[config.mk]
export PLATFORM = ihp-sg13g2
export DESIGN_NAME = cfg_chain_loader
export DESIGN_NICKNAME = d
export VERILOG_FILES = /design/src/rtl/cfg_chain_loader.sv
export SDC_FILE = /design/constraint.sdc
export NUM_CORES = 1
export LEC_CHECK = 0
export BUFFER_PORTS_ARGS = -buffer_cell sg13g2_buf_2
export CORE_ASPECT_RATIO = 0.7
export CORE_UTILIZATION = 50
export DETAILED_ROUTE_END_ITERATION = 7
export GPL_ROUTABILITY_DRIVEN = 0
export PLACE_DENSITY = 0.78
export SLEW_MARGIN = 30
export SYNTH_ARGS = -nofsm -noshare
export SYNTH_HDL_FRONTEND = slang
export SYNTH_SLANG_ARGS = --single-unit
[constraint.sdc]
create_clock -name clk -period 2.5 [get_ports clk]
set_clock_uncertainty 0.15 [all_clocks]
set_input_delay 0.125 -clock clk [delete_from_list [all_inputs] [get_ports clk]]
set_output_delay 0.125 -clock clk [all_outputs]
set_load 0.05 [all_outputs]
[src/rtl/cfg_chain_loader.sv]
// Configuration chain loader: takes words over valid/ready and shifts them LSB-first
// into a daisy-chained tile column, then pulses set once CHAIN_LEN bits are in.
module cfg_chain_loader #(
    parameter int unsigned CHAIN_LEN = 128,
    parameter int unsigned WORD_W    = 32
) (
    input  logic              clk,
    input  logic              rst,
    input  logic              start,
    input  logic              abort,
    input  logic [WORD_W-1:0] cfg_data,
    input  logic              cfg_valid,
    output logic              cfg_ready,
    output logic              cen,
    output logic              shift_out,
    output logic              set_out,
    output logic              busy,
    output logic              done,
    output logic              aborted
);

    localparam int BIT_CW  = $clog2(CHAIN_LEN + 1);
    localparam int WORD_CW = $clog2(WORD_W + 1);

    typedef enum logic [2:0] {S_IDLE, S_FETCH, S_SHIFT, S_SET, S_DONE} state_t;

    state_t              state, state_n;
    logic [WORD_W-1:0]   sreg, sreg_n;
    logic [BIT_CW-1:0]   bits_left, bits_n;
    logic [WORD_CW-1:0]  word_left, word_n;
    logic                ready_n, cen_n, shift_n, set_n, done_n, aborted_n;

    // Outputs are decoded from the next state and registered, so the chain
    // sees cen/shift_out straight from flops.
    always_comb begin
        state_n   = state;
        sreg_n    = sreg;
        bits_n    = bits_left;
        word_n    = word_left;
        ready_n   = 1'b0;
        cen_n     = 1'b0;
        shift_n   = 1'b0;
        set_n     = 1'b0;
        done_n    = 1'b0;
        aborted_n = 1'b0;
        case (state)
            S_IDLE: begin
                if (start) begin
                    state_n = S_FETCH;
                    bits_n  = BIT_CW'(CHAIN_LEN);
                    ready_n = 1'b1;
                end
            end
            S_FETCH: begin
                if (abort) begin
                    state_n   = S_IDLE;
                    aborted_n = 1'b1;
                end else if (cfg_valid) begin
                    state_n = S_SHIFT;
                    sreg_n  = cfg_data;
                    if (32'(bits_left) < WORD_W)
                        word_n = WORD_CW'(bits_left);
                    else
                        word_n = WORD_CW'(WORD_W);
                    cen_n   = 1'b1;
                    shift_n = cfg_data[0];
                end else begin
                    ready_n = 1'b1;
                end
            end
            S_SHIFT: begin
                sreg_n = sreg >> 1;
                if (bits_left != '0)
                    bits_n = bits_left - BIT_CW'(1);
                if (word_left != '0)
                    word_n = word_left - WORD_CW'(1);
                if (abort) begin
                    state_n   = S_IDLE;
                    aborted_n = 1'b1;
                end else if (bits_left <= BIT_CW'(1)) begin
                    state_n = S_SET;
                    set_n   = 1'b1;
                end else if (word_left <= WORD_CW'(1)) begin
                    state_n = S_FETCH;
                    ready_n = 1'b1;
                end else begin
                    cen_n   = 1'b1;
                    shift_n = sreg_n[0];
                end
            end
            S_SET: begin
                state_n = S_DONE;
                done_n  = 1'b1;
            end
            S_DONE: begin
                state_n = S_IDLE;
            end
            default: begin
                state_n = S_IDLE;
            end
        endcase
    end

    always_ff @(posedge clk or posedge rst) begin
        if (rst) begin
            state     <= S_IDLE;
            sreg      <= '0;
            bits_left <= '0;
            word_left <= '0;
            cfg_ready <= 1'b0;
            cen       <= 1'b0;
            shift_out <= 1'b0;
            set_out   <= 1'b0;
            busy      <= 1'b0;
            done      <= 1'b0;
            aborted   <= 1'b0;
        end else begin
            state     <= state_n;
            sreg      <= sreg_n;
            bits_left <= bits_n;
            word_left <= word_n;
            cfg_ready <= ready_n;
            cen       <= cen_n;
            shift_out <= shift_n;
            set_out   <= set_n;
            busy      <= (state_n != S_IDLE);
            done      <= done_n;
            aborted   <= aborted_n;
        end
    end

endmodule

==> out/metrics.cfg, run 1 <==
[clock_tree]
cts-htree-levels=3
post_cts.resized_instances=0
insertion_delay_ns=0.23
clock_sink_count=54
cts.hold.buffers_added=34
cts_root_buffer=sg13g2_buf_4
cts_tree=done
cts_post_setup_buffers_inserted=0
cts_inserted_buffers=9
cts.clk_slew.worst_paths_ns=0.05
cts_buffer_depth=2

[finish]
area_delta_synth_final_pct=21.6
filler_cell_count=452
insertedDiodeCount=0
final_net_count=437
post_route_cells_drive_above_1_share_pct=15.8

[synthesis]
synth.net_count=339
dominantRegCellSynth=sg13g2_dfrbpq_1
synth.avg_cell_area_sq_um=16.1
synth.distinct_cells=33
synth_cells=302
post_synth_instance_area_sq_mm=0.00485
synth_seq_cells=54
yosysWarnings=1
synth_seq_area_share_pct=54.5

[timing]
setup_repair_after_global_routing_missed_its_margin=false
total_negative_setup_slacks_ns=0
fin_crit_sh_pct=71.1
max_slew.worst_pin.slew_ns=0.409
finalCriticalPeriod_ns=1.78
max_fanout_violation_count=0
slew_limit_fails=0
finalSetupViolations=0
worst_hold_slack_ns=0.0348
final_hold_vios=0
timing.slew.headroom_pct=83.7
clock.fmax_mhz=562

[grt]
grt_pass1_vias=2411
global_route.usage.total_pct=6.64
grt_first_pass_wirelength_um=13800
number_of_antenna_violations_at_the_first_check_in_global_routing=0
grt_start_max_net_pins=9
grt_remaining_overflow=0

[place]
buffer_ports.inserted=43
dp_hpwl_um=6200

[die]
fp.dieW_um=153
die-height_um=117
boundaryPins=44
fp.dieArea_sq_mm=0.0179
start_util_pct=52.2
floorplan.tapcells=0
rows=21
core_region_area_sq_mm=0.00930

[drt]
routed-wl-metal3_um=3720
drtPass1Iterations=4
wire_per_inst_um=21.0
route.antenna.remaining_nets=0
drc_errors=0
initialDrtViolationCount=101
avgViaCountPerCell=5.67
wl_metal4_um=173
wirelength_metal2_um=4500
topRoutingLayerUsed=Metal4
wl_um=8390
vias=2267

[hold_path]
hold_path_class=input pin to register
hp-start=start

[setup_path]
cp_cell_sequence=dlygate4sd3_1 > buf_2 > inv_1 > nand4_1 > nand2_2 > buf_1 > buf_1 > nor2_1 > nor3_1
regToRegStartpoint=state[0]$_DFF_PP0_
cp_slowest_cell=sg13g2_nand4_1
timing.critical_path.buf_inv=5
crit_arrival_ns=1.73
worstSetupEndpointType=register
worst_setup_path_startpoint=abort
critPathMaxStageDelay_ns=0.38
critical_path.most_common_cell=sg13g2_buf_1
crit_type=input pin to register
start_kind=input pin
timing.critical_path.max_delay_family=buffers and inverters
peak_fanout_along_the_critical_path=8
cp.required_ns=2.45

[power_and_ir_drop]
seqPwrFrac_pct=64.8
p_leak_uw=0.255
comb_power_share_pct=23.7
power.switching_fraction_pct=25.1
peakVddDrop_mv=4.33
p_sw_uw=672
p_clk_share_pct=11.5
p_int_uw=2010
cellPowerDensity_mw_per_mm2=454

[outcome]
outcome=completed

[flow_run]
max_cap_viol_count=0

-- power by group through the flow --
stage / registers (uW) / logic (uW) / clock network [uW]
finish: 1740 / 635 / 309
global route: 1760 / 717 / 350
CTS: 1730 / 632 / 315
detailed placement: 1750 / 594 / 0
global placement: 1750 / 580 / 0
floorplan: 1750 / 460 / 0
-- registers in the layout, summed over array words and instances, names as in the netlist, 2 cells and up --
register   count
bits_left      8
state          2
word_left      6
sreg          31
-- Yosys cell counts, types with 2 or more instances --
master,instances,area share [%]
sg13g2_a21o_1,4,1.0
sg13g2_a21oi_1,7,1.3
sg13g2_a22oi_1,7,1.6
sg13g2_and2_1,4,0.75
sg13g2_buf_1,3,0.45
sg13g2_buf_4,6,1.8
sg13g2_buf_8,4,1.9
sg13g2_dfrbpq_1,54,55
sg13g2_inv_1,13,1.5
sg13g2_nand2_1,10,1.5
sg13g2_nand2_2,2,0.45
sg13g2_nand2b_1,4,0.75
sg13g2_nand3_1,4,0.75
sg13g2_nor2_1,99,15
sg13g2_nor2_2,3,0.67
sg13g2_nor2b_1,2,0.37
sg13g2_nor3_1,37,6.9
sg13g2_nor4_2,2,0.90
sg13g2_o21ai_1,21,3.9
sg13g2_or2_1,3,0.56
-- logic make-up after synthesis --
group	after synthesis	synth area share, %
muxes	1	0.374
AOI/OAI and AO/OA	40	8.15
xor gates and xnor gates	1	0.299
buffers and inverters	27	5.83
DFF	54	54.5
and+or+nand+nor	179	30.8
-- cell type report --
cell class,count,area (sq um),share of cell area [%]
clock inverter,2,10.9,0.185
multi-input combinational,221,1920,32.6
timing repair buffer,101,1120,19.0
clock buffer,9,131,2.21
sequential,54,2650,44.8
inverter,13,70.8,1.20
-- per-layer routing --
metal | vias to the layer above | GRT usage [%]
Metal4 | 0 | 0
Metal5 | - | 0
Metal3 | 40 | 10.7
Metal2 | 989 | 16.5
Metal1 | 1238 | -
-- final timing paths --
check,to,slack [ns],cells after the start
max,sreg[10]$_DFFE_PP0P_,0.72,9
min,bits_left[1]$_DFFE_PP0P_,0.03,4
max reg2reg,shift_out$_DFF_PP0_,0.76,8
min reg2reg,sreg[31]$_DFFE_PP0P_,0.14,2
max in group asynchronous,sreg[6]$_DFFE_PP0P_,1.45,5
min in group asynchronous,sreg[18]$_DFFE_PP0P_,0.04,2
-- cell usage in the layout, fill, tap and decap left out, types with 2 or more instances in the layout --
| master | instances |
|---|---|
| sg13g2_a22oi_1 | 7 |
| sg13g2_nor2_1 | 99 |
| sg13g2_nand2_2 | 2 |
| sg13g2_a21oi_1 | 7 |
| sg13g2_a21o_1 | 4 |
| sg13g2_dfrbpq_1 | 54 |
| sg13g2_inv_1 | 15 |
| sg13g2_o21ai_1 | 21 |
| sg13g2_buf_4 | 9 |
| sg13g2_buf_1 | 24 |
| sg13g2_nand2_1 | 10 |
| sg13g2_nand2b_1 | 4 |
| sg13g2_and2_1 | 4 |
| sg13g2_or2_1 | 3 |
| sg13g2_nor3_1 | 37 |
| sg13g2_nor2_2 | 3 |
| sg13g2_nor4_2 | 2 |
| sg13g2_nand3_1 | 4 |
| sg13g2_buf_2 | 43 |
| sg13g2_nor2b_1 | 2 |
| sg13g2_dlygate4sd3_1 | 34 |
-- worst reg2reg max path: cells and delay by family (launching register included) --
| kind | cells | stage delay (ns) |
|---|---|---|
| DFF | 1 | 0.19 |
| AOI/OAI and AO/OA | 1 | 0.08 |
| and+or+nand+nor | 3 | 0.46 |
| buffers and inverters | 4 | 0.74 |
-- through the flow --
| step | std cells | utilization, % | instance area, sq um | power [uW] | setup slack [ns] |
|---|---|---|---|---|---|
| final | 400 | 63.5 | 5900 | 2680 | 0.722 |
| after global routing | 400 | 63.5 | 5900 | 2830 | 0.563 |
| after CTS | 400 | 63.5 | 5900 | 2680 | 0.711 |
| after detailed placement | 355 | 56.0 | 5200 | 2340 | 0.808 |
| after global placement | 355 | 56.0 | 5200 | 2330 | 0.928 |
| after floorplan | 302 | - | 4850 | 2210 | 1.07 |
Power figures use the tool's default switching activity.
==> run 2: changes to the inputs <==
Settings changed: ABC_AREA from default to 1.
Clock period 2.5 ns to 1.7 ns, I/O delays scaled along.
==> run 2 against run 1 <==
Net effect:
- core utilization increased by 2.0 points
- flip-flop and latch count unchanged
- largest power group unchanged
- sequential share of layout area decreased by 1.9 points
- worst setup slack got worse by 0.33 ns
- wire length increased by 7.6%
- global-route usage increased by 0.37 points
- highest routed layer unchanged
- register-to-register slack got worse by 0.37 ns
- non-clock buffer count increased by 2
- power increased by 57%
- final cell count increased by 12%
- sequential power increased by 47%
- die area increased by 1.7%
- critical endpoint is now sreg[14]$_DFFE_PP0P_
==> out/metrics.cfg, run 2 <==
[setup_path]
cp.required_ns=1.67  ; was 2.45 ns
worstSetupEndpointType=register  ; unchanged
start_kind=register  ; was input pin
crit_type=register to register  ; was input pin to register
worst-r2r-cell-count=7  ; was 8
crit_arrival_ns=1.29  ; was 1.73 ns
peak_fanout_along_the_critical_path=8  ; unchanged

[finish]
insertedDiodeCount=0  ; unchanged
area_delta_synth_final_pct=24.1  ; was 21.6%
post_route_cells_drive_above_1_share_pct=16.1  ; was 15.8%
top_register=sreg  ; unchanged
final_net_count=484  ; was 437
largestRegisters=sreg: 31 flops, bits_left: 8 flops, word_left: 6 flops  ; unchanged
most_common_cell_after_layout_fill_and_taps_aside=sg13g2_nor2_1  ; unchanged
number_of_flip_flops_in_the_largest_register=31  ; unchanged
filler_cell_count=468  ; was 452
layout.cells.most_common_list=111 x sg13g2_nor2_1, 56 x sg13g2_nand2_1, 54 x sg13g2_dfrbpq_1, 44 x sg13g2_buf_2, 35 x sg13g2_dlygate4sd3_1  ; was 99 x sg13g2_nor2_1, 54 x sg13g2_dfrbpq_1, 43 x sg13g2_buf_2, 37 x sg13g2_nor3_1, 34 x sg13g2_dlygate4sd3_1

[power_and_ir_drop]
p_sw_uw=1200  ; was 672 uW
power.switching_fraction_pct=28.5  ; was 25.1%
total_power_uw=4210  ; was 2680 uW
p_clk_share_pct=11.0  ; was 11.5%
peakVddDrop_mv=10.1  ; was 4.33 mV
seqPwrFrac_pct=60.9  ; was 64.8%
cellPowerDensity_mw_per_mm2=683  ; was 454 mW/mm^2
p_int_uw=3010  ; was 2010 uW
p_leak_uw=0.244  ; was 0.255 uW
comb_power_share_pct=28.1  ; was 23.7%

[clock_tree]
cts.clk_slew.worst_paths_ns=0.05  ; about the same
cts_buffer_depth=2  ; unchanged
insertion_delay_ns=0.24  ; was 0.23 ns
cts_root_buffer=sg13g2_buf_4  ; unchanged
cts_post_setup_buffers_inserted=0  ; unchanged
clock_sink_count=54  ; unchanged
cts_inserted_buffers=9  ; unchanged
cts_tree=done  ; unchanged
cts-htree-levels=3  ; unchanged

[drt]
wirelength_metal2_um=4740  ; was 4500 um
routed-wl-metal3_um=4090  ; was 3720 um
wl_metal4_um=203  ; was 173 um
vias=2455  ; was 2,267
drc_errors=0  ; unchanged
route.antenna.remaining_nets=0  ; unchanged
avgViaCountPerCell=5.49  ; was 5.67
drtPass1Iterations=4  ; unchanged
wl_um=9030  ; was 8390 um
initialDrtViolationCount=108  ; was 101
wire_per_inst_um=20.2  ; was 21.0 um

[grt]
global_route.usage.total_pct=7.00  ; was 6.64%
grt_remaining_overflow=0  ; unchanged
grt_pass1_vias=2584  ; was 2,411
grt_start_max_net_pins=9  ; unchanged
grt_first_pass_wirelength_um=14900  ; was 13,800 um
number_of_antenna_violations_at_the_first_check_in_global_routing=0  ; unchanged

[timing]
final.setup.worst_slack_ns=0.388  ; was 0.722 ns
final_hold_vios=0  ; unchanged
timing.slew.headroom_pct=91.7  ; was 83.7%
total_negative_setup_slacks_ns=0  ; unchanged
max_slew.worst_pin.slew_ns=0.208  ; was 0.409 ns
slew_limit_fails=0  ; unchanged
setup_repair_after_global_routing_missed_its_margin=false  ; unchanged
max_fanout_violation_count=0  ; unchanged
clock.fmax_mhz=762
fin_crit_sh_pct=77.2
finalSetupViolations=0  ; unchanged
finalCriticalPeriod_ns=1.31

[die]
die-height_um=118  ; was 117 um
core_region_area_sq_mm=0.00941  ; was 0.00930 sq mm
fp.dieW_um=154  ; was 153 um
fp.dieArea_sq_mm=0.0182  ; was 0.0179 sq mm
floorplan.tapcells=0  ; unchanged
boundaryPins=44  ; unchanged
rows=21  ; unchanged
start_util_pct=52.7  ; was 52.2%

[synthesis]
synth.avg_cell_area_sq_um=14.5  ; was 16.1 sq um
synth_cells=343  ; was 302
synth_seq_area_share_pct=53.3  ; was 54.5%
synth.distinct_cells=20  ; was 33
post_synth_instance_area_sq_mm=0.00496  ; was 0.00485 sq mm
yosysMostFrequentCell=sg13g2_nor2_1  ; unchanged
synth_seq_cells=54  ; unchanged
synth.top_cell.area_share_pct=53.3  ; was 54.5%
ys_top_cells_by_area=sg13g2_dfrbpq_1 53%, sg13g2_nor2_1 16%, sg13g2_nand2_1 8.2%  ; was sg13g2_dfrbpq_1 55%, sg13g2_nor2_1 15%, sg13g2_nor3_1 6.9%
dominantRegCellSynth=sg13g2_dfrbpq_1  ; unchanged
yosysWarnings=1  ; unchanged
synth_common_cells=111 x sg13g2_nor2_1, 56 x sg13g2_nand2_1, 54 x sg13g2_dfrbpq_1  ; was 99 x sg13g2_nor2_1, 54 x sg13g2_dfrbpq_1, 37 x sg13g2_nor3_1
synthDominantAreaCellType=sg13g2_dfrbpq_1  ; unchanged
synth.net_count=380  ; was 339

[place]
dp_hpwl_um=6460  ; was 6200 um
buffer_ports.inserted=43  ; unchanged
dp_worst_setup_slack_ns=0.381  ; was 0.808 ns

[outcome]
outcome=completed  ; unchanged

[hold_path]
hold-path-cell-count=5  ; was 4
hold_path_class=input pin to register  ; unchanged

[flow_run]
max_cap_viol_count=0  ; unchanged

## run 2: changes by cell type after synthesis, moves of 9 or more
cell and change:
sg13g2_nand3_1 +10, sg13g2_nor2_1 +12, sg13g2_inv_1 +13, sg13g2_nor3_1 -9, sg13g2_nand2_1 +46, sg13g2_nor3_2 +10, sg13g2_o21ai_1 -11
## run 2: worst max-delay path, cell delays in order (launching register included)
cell and delay (ns):
sg13g2_dfrbpq_1 0.21, sg13g2_inv_2 0.06, sg13g2_nor3_2 0.14, sg13g2_nand2_2 0.16, sg13g2_buf_1 0.14, sg13g2_buf_1 0.16
sg13g2_nor2_1 0.11, sg13g2_nor3_2 0.07
## run 2: cell families (layout without fill, tap and decap cells)
group / Yosys count / after routing / share of synthesized area [%]
buffers and inverters: 38 / 142 / 4.97
AOI/OAI and AO/OA: 19 / 19 / 3.51
DFF: 54 / 54 / 53.3
xor gates and xnor gates: 1 / 1 / 0.292
and+or+nand+nor: 231 / 231 / 37.9
## run 2: path summary, 6_finish.rpt
kind / end / start / slack [ns]
max: sreg[14]$_DFFE_PP0P_ / state[0]$_DFF_PP0_ / 0.39
min: cfg_ready$_DFF_PP0_ / start / 0.01
max reg2reg: sreg[14]$_DFFE_PP0P_ / state[0]$_DFF_PP0_ / 0.39
min reg2reg: shift_out$_DFF_PP0_ / sreg[1]$_DFFE_PP0P_ / 0.15
max in group asynchronous: sreg[5]$_DFFE_PP0P_ / rst / 0.51
min in group asynchronous: word_left[5]$_DFFE_PP0P_ / rst / 0.37
## run 2: power groups by stage
stage / Combinational [uW] / Clock (uW) / Sequential (uW)
after floorplan: 796 / 0 / 2600
after global placement: 1090 / 0 / 2570
after detailed placement: 1120 / 0 / 2580
after CTS: 1170 / 477 / 2560
after global routing: 1330 / 521 / 2600
final: 1180 / 464 / 2560
## run 2: layout make-up
cell class / count / area, sq um / area share, %
Sequential cell: 54 / 2650 / 42.9
Multi-Input combinational cell: 251 / 2070 / 33.6
Timing Repair Buffer: 103 / 1140 / 18.6
Inverter: 28 / 156 / 2.53
Clock buffer: 9 / 131 / 2.12
Clock inverter: 2 / 10.9 / 0.177
## run 2: repair_timing
item / CTS / global route
resized for setup: 0 / 0
hold buffers: 35 / 0
hold endpoints to repair: 36 / 0
## run 2: per-stage QoR
stage                     instances  hold slack (ns)  cell area, sq um  util (%)
after floorplan                 343           0.0320              4960         -
after global placement          401            0.119              5450      57.9
after detailed placement        401            0.115              5450      57.9
after CTS                       447          0.00876              6160      65.5
after global routing            447           0.0251              6160      65.5
final                           447           0.0142              6160      65.5
## run 2: routing by layer
| metal | track usage, % | part of all wire (%) | vias to the layer above |
|---|---|---|---|
| Metal1 | - | - | 1335 |
| Metal2 | 16.9 | 52 | 1081 |
| Metal3 | 11.6 | 45 | 39 |
| Metal4 | 0.153 | 2.2 | 0 |
| Metal5 | 0 | 0 | - |
==> run 3: changes to the inputs <==
Settings changed: PLACE_DENSITY 0.78 to 0.81.
Clock period 1.7 ns to 1.2 ns, I/O delays scaled along.
==> run 3 against run 2 <==
Net effect:
- the flow now finishes with violations (setup timing)
- wire length rose by 16%
- core utilization rose by 3.4 points
- sequential share of layout area fell by 2.1 points
- worst setup slack got worse by 0.40 ns
- clock power rose by 42%
- die area did not move
- combinational power rose by 69%
- final area rose by 5.2%
- largest cell class unchanged
- highest routed layer is now Metal5
==> out/metrics.cfg, run 3 (same netlist as run 2, synthesis figures left out) <==
[outcome]
outcome=complete, but fails checks  ; was completed
violated_checks=setup timing

[finish]
filler_cell_count=464  ; was 468
layout.cells.most_common_list=101 x sg13g2_nor2_1, 54 x sg13g2_buf_2, 52 x sg13g2_dfrbpq_1, 50 x sg13g2_nand2_1, 36 x sg13g2_dlygate4sd3_1  ; was 111 x sg13g2_nor2_1, 56 x sg13g2_nand2_1, 54 x sg13g2_dfrbpq_1, 44 x sg13g2_buf_2, 35 x sg13g2_dlygate4sd3_1
number_of_flip_flops_in_the_largest_register=31  ; unchanged
top_register=sreg  ; unchanged
largestRegisters=sreg: 31 flops, bits_left: 8 flops, word_left: 6 flops  ; unchanged
final_cells=465  ; was 447
insertedDiodeCount=0  ; unchanged
post_route_cells_drive_above_1_share_pct=24.5  ; was 16.1%
post-route-util_pct=68.9  ; was 65.5%
area_delta_synth_final_pct=30.6  ; was 24.1%
most_common_cell_after_layout_fill_and_taps_aside=sg13g2_nor2_1  ; unchanged
final_net_count=502  ; was 484

[drt]
drc_errors=0  ; unchanged
avgViaCountPerCell=5.64  ; was 5.49
route.antenna.remaining_nets=0  ; unchanged
initialDrtViolationCount=176  ; was 108
wire_per_inst_um=22.5  ; was 20.2 um
wirelength_metal2_um=5610  ; was 4740 um
routed-wl-metal3_um=4410  ; was 4090 um
vias=2622  ; was 2,455
wl_metal4_um=391  ; was 203 um
drtPass1Iterations=4  ; unchanged
wl_um=10500  ; was 9030 um

[setup_path]
reg2reg_slack_ns=-0.01  ; was 0.39 ns
crit_type=register to register  ; unchanged
cp.required_ns=1.13  ; was 1.67 ns
peak_fanout_along_the_critical_path=8  ; unchanged
start_kind=register  ; unchanged
worstSetupEndpointType=register  ; unchanged
crit_arrival_ns=1.15  ; was 1.29 ns

[grt]
global_route.usage.total_pct=7.89  ; was 7.00%
number_of_antenna_violations_at_the_first_check_in_global_routing=0  ; unchanged
grt_first_pass_wirelength_um=16700  ; was 14,900 um
grt_pass1_vias=2734  ; was 2,584
grt_remaining_overflow=0  ; unchanged
grt_start_max_net_pins=9  ; unchanged

[power_and_ir_drop]
total_power_uw=6280  ; was 4210 uW
p_int_uw=4400  ; was 3010 uW
p_leak_uw=0.226  ; was 0.244 uW
p_sw_uw=1880  ; was 1200 uW
peakVddDrop_mv=13.9  ; was 10.1 mV
p_clk_share_pct=10.5  ; was 11.0%
power.switching_fraction_pct=29.9  ; was 28.5%
cellPowerDensity_mw_per_mm2=969  ; was 683 mW/mm^2
seqPwrFrac_pct=57.7  ; was 60.9%
comb_power_share_pct=31.7  ; was 28.1%

[place]
placed_cells=414  ; was 401
dp_hpwl_um=7200  ; was 6460 um
dp_worst_setup_slack_ns=0.0316  ; was 0.381 ns
buffer_ports.inserted=43  ; unchanged

[die]
start_util_pct=52.7  ; unchanged
floorplan.tapcells=0  ; unchanged
fp.dieW_um=154  ; unchanged
die-height_um=118  ; unchanged
boundaryPins=44  ; unchanged
fp.dieArea_sq_mm=0.0182  ; unchanged
core_region_area_sq_mm=0.00941  ; unchanged
rows=21  ; unchanged

[flow_run]
max_cap_viol_count=0  ; unchanged

[timing]
final_hold_vios=0  ; unchanged
final.setup.worst_slack_ns=-0.0130  ; was 0.388 ns
slew_limit_fails=0  ; unchanged
total_negative_setup_slacks_ns=-0.0179  ; was 0 ns
max_slew.worst_pin.slew_ns=0.248  ; was 0.208 ns
clock.fmax_mhz=824  ; was 762 MHz
setup_repair_after_global_routing_missed_its_margin=true  ; was false
fin_crit_sh_pct=101  ; was 77.2%
max_fanout_violation_count=0  ; unchanged
finalCriticalPeriod_ns=1.21  ; was 1.31 ns
timing.slew.headroom_pct=90.1  ; was 91.7%
finalSetupViolations=2  ; was 0

[clock_tree]
cts_buffer_depth=2  ; unchanged
insertion_delay_ns=0.22  ; was 0.24 ns
cts-htree-levels=3  ; unchanged
cts.clk_slew.worst_paths_ns=0.05  ; about the same
cts_tree=done  ; unchanged
clock_sink_count=54  ; unchanged
cts_root_buffer=sg13g2_buf_4  ; unchanged
cts_inserted_buffers=9  ; unchanged

[hold_path]
hold_path_class=register to register  ; was input pin to register

==> run 3: cell types whose count changed in the layout (fill, tap and decap cells not counted), sizes merged <==
cell,before,now
dlygate4sd3,35,36
buf,77,94
==> run 3: metrics by stage <==
step / hold slack, ns / cell area, sq um
floorplan: 0.00699 / 4970
global placement: 0.0865 / 5570
detailed placement: 0.0894 / 5570
CTS: 0.162 / 6300
global route: 0.184 / 6480
finish: 0.162 / 6480
==> run 3: what timing repair did <==
| action | CTS | global route |
|---|---|---|
| hold buffers | 36 | 0 |
| endpoints found under the hold margin | 36 | 0 |
| gates resized for setup | 0 | 37 |
| endpoints found under the setup margin | 0 | 47 |
| setup buffers | 0 | 4 |
==> run 3: power groups by stage <==
stage	Clock [uW]	Sequential (uW)	Combinational [uW]
6_report	661	3630	1990
5_1_grt	744	3680	2230
4_1_cts	668	3610	1810
3_5_place_dp	0	3650	1710
3_3_place_gp	0	3620	1660
2_1_floorplan	0	3680	1130
==> run 3: worst max-delay path, stage by stage, from the launching register on <==
cell	delay, ns
sg13g2_dfrbpq_2	0.22
sg13g2_inv_4	0.04
sg13g2_nor3_2	0.16
sg13g2_nand2_2	0.11
sg13g2_nand2_2	0.10
sg13g2_buf_4	0.14
sg13g2_nor2_1	0.05
sg13g2_nor3_1	0.11
==> run 3: worst paths after layout <==
path | start | endpoint | depth (start not counted)
setup / recovery | state[0]$_DFF_PP0_ | sreg[23]$_DFFE_PP0P_ | 7
hold / removal | sreg[9]$_DFFE_PP0P_ | sreg[9]$_DFFE_PP0P_ | 2
setup reg to reg | state[0]$_DFF_PP0_ | sreg[23]$_DFFE_PP0P_ | 7
hold reg to reg | sreg[9]$_DFFE_PP0P_ | sreg[9]$_DFFE_PP0P_ | 2
max in group asynchronous | rst | sreg[27]$_DFFE_PP0P_ | 5
min in group asynchronous | rst | bits_left[4]$_DFFE_PP0P_ | 3
==> run 3: cell type report <==
type,instances,area [sq um],share of cell area [%]
Clock buffer,9,131,2.02
Clock inverter,2,10.9,0.168
Inverter,28,163,2.52
Multi-Input combinational cell,251,2160,33.4
Sequential cell,54,2650,40.9
Timing Repair Buffer,121,1360,21.0
==> run 3: layer usage <==
layer   GRT usage (%)  share of wire, %  vias to the layer above
Metal5              0              0.51                        -
Metal4              0               3.7                        5
Metal3           11.9                42                       88
Metal2           20.7                54                     1159
Metal1              -                 -                     1370
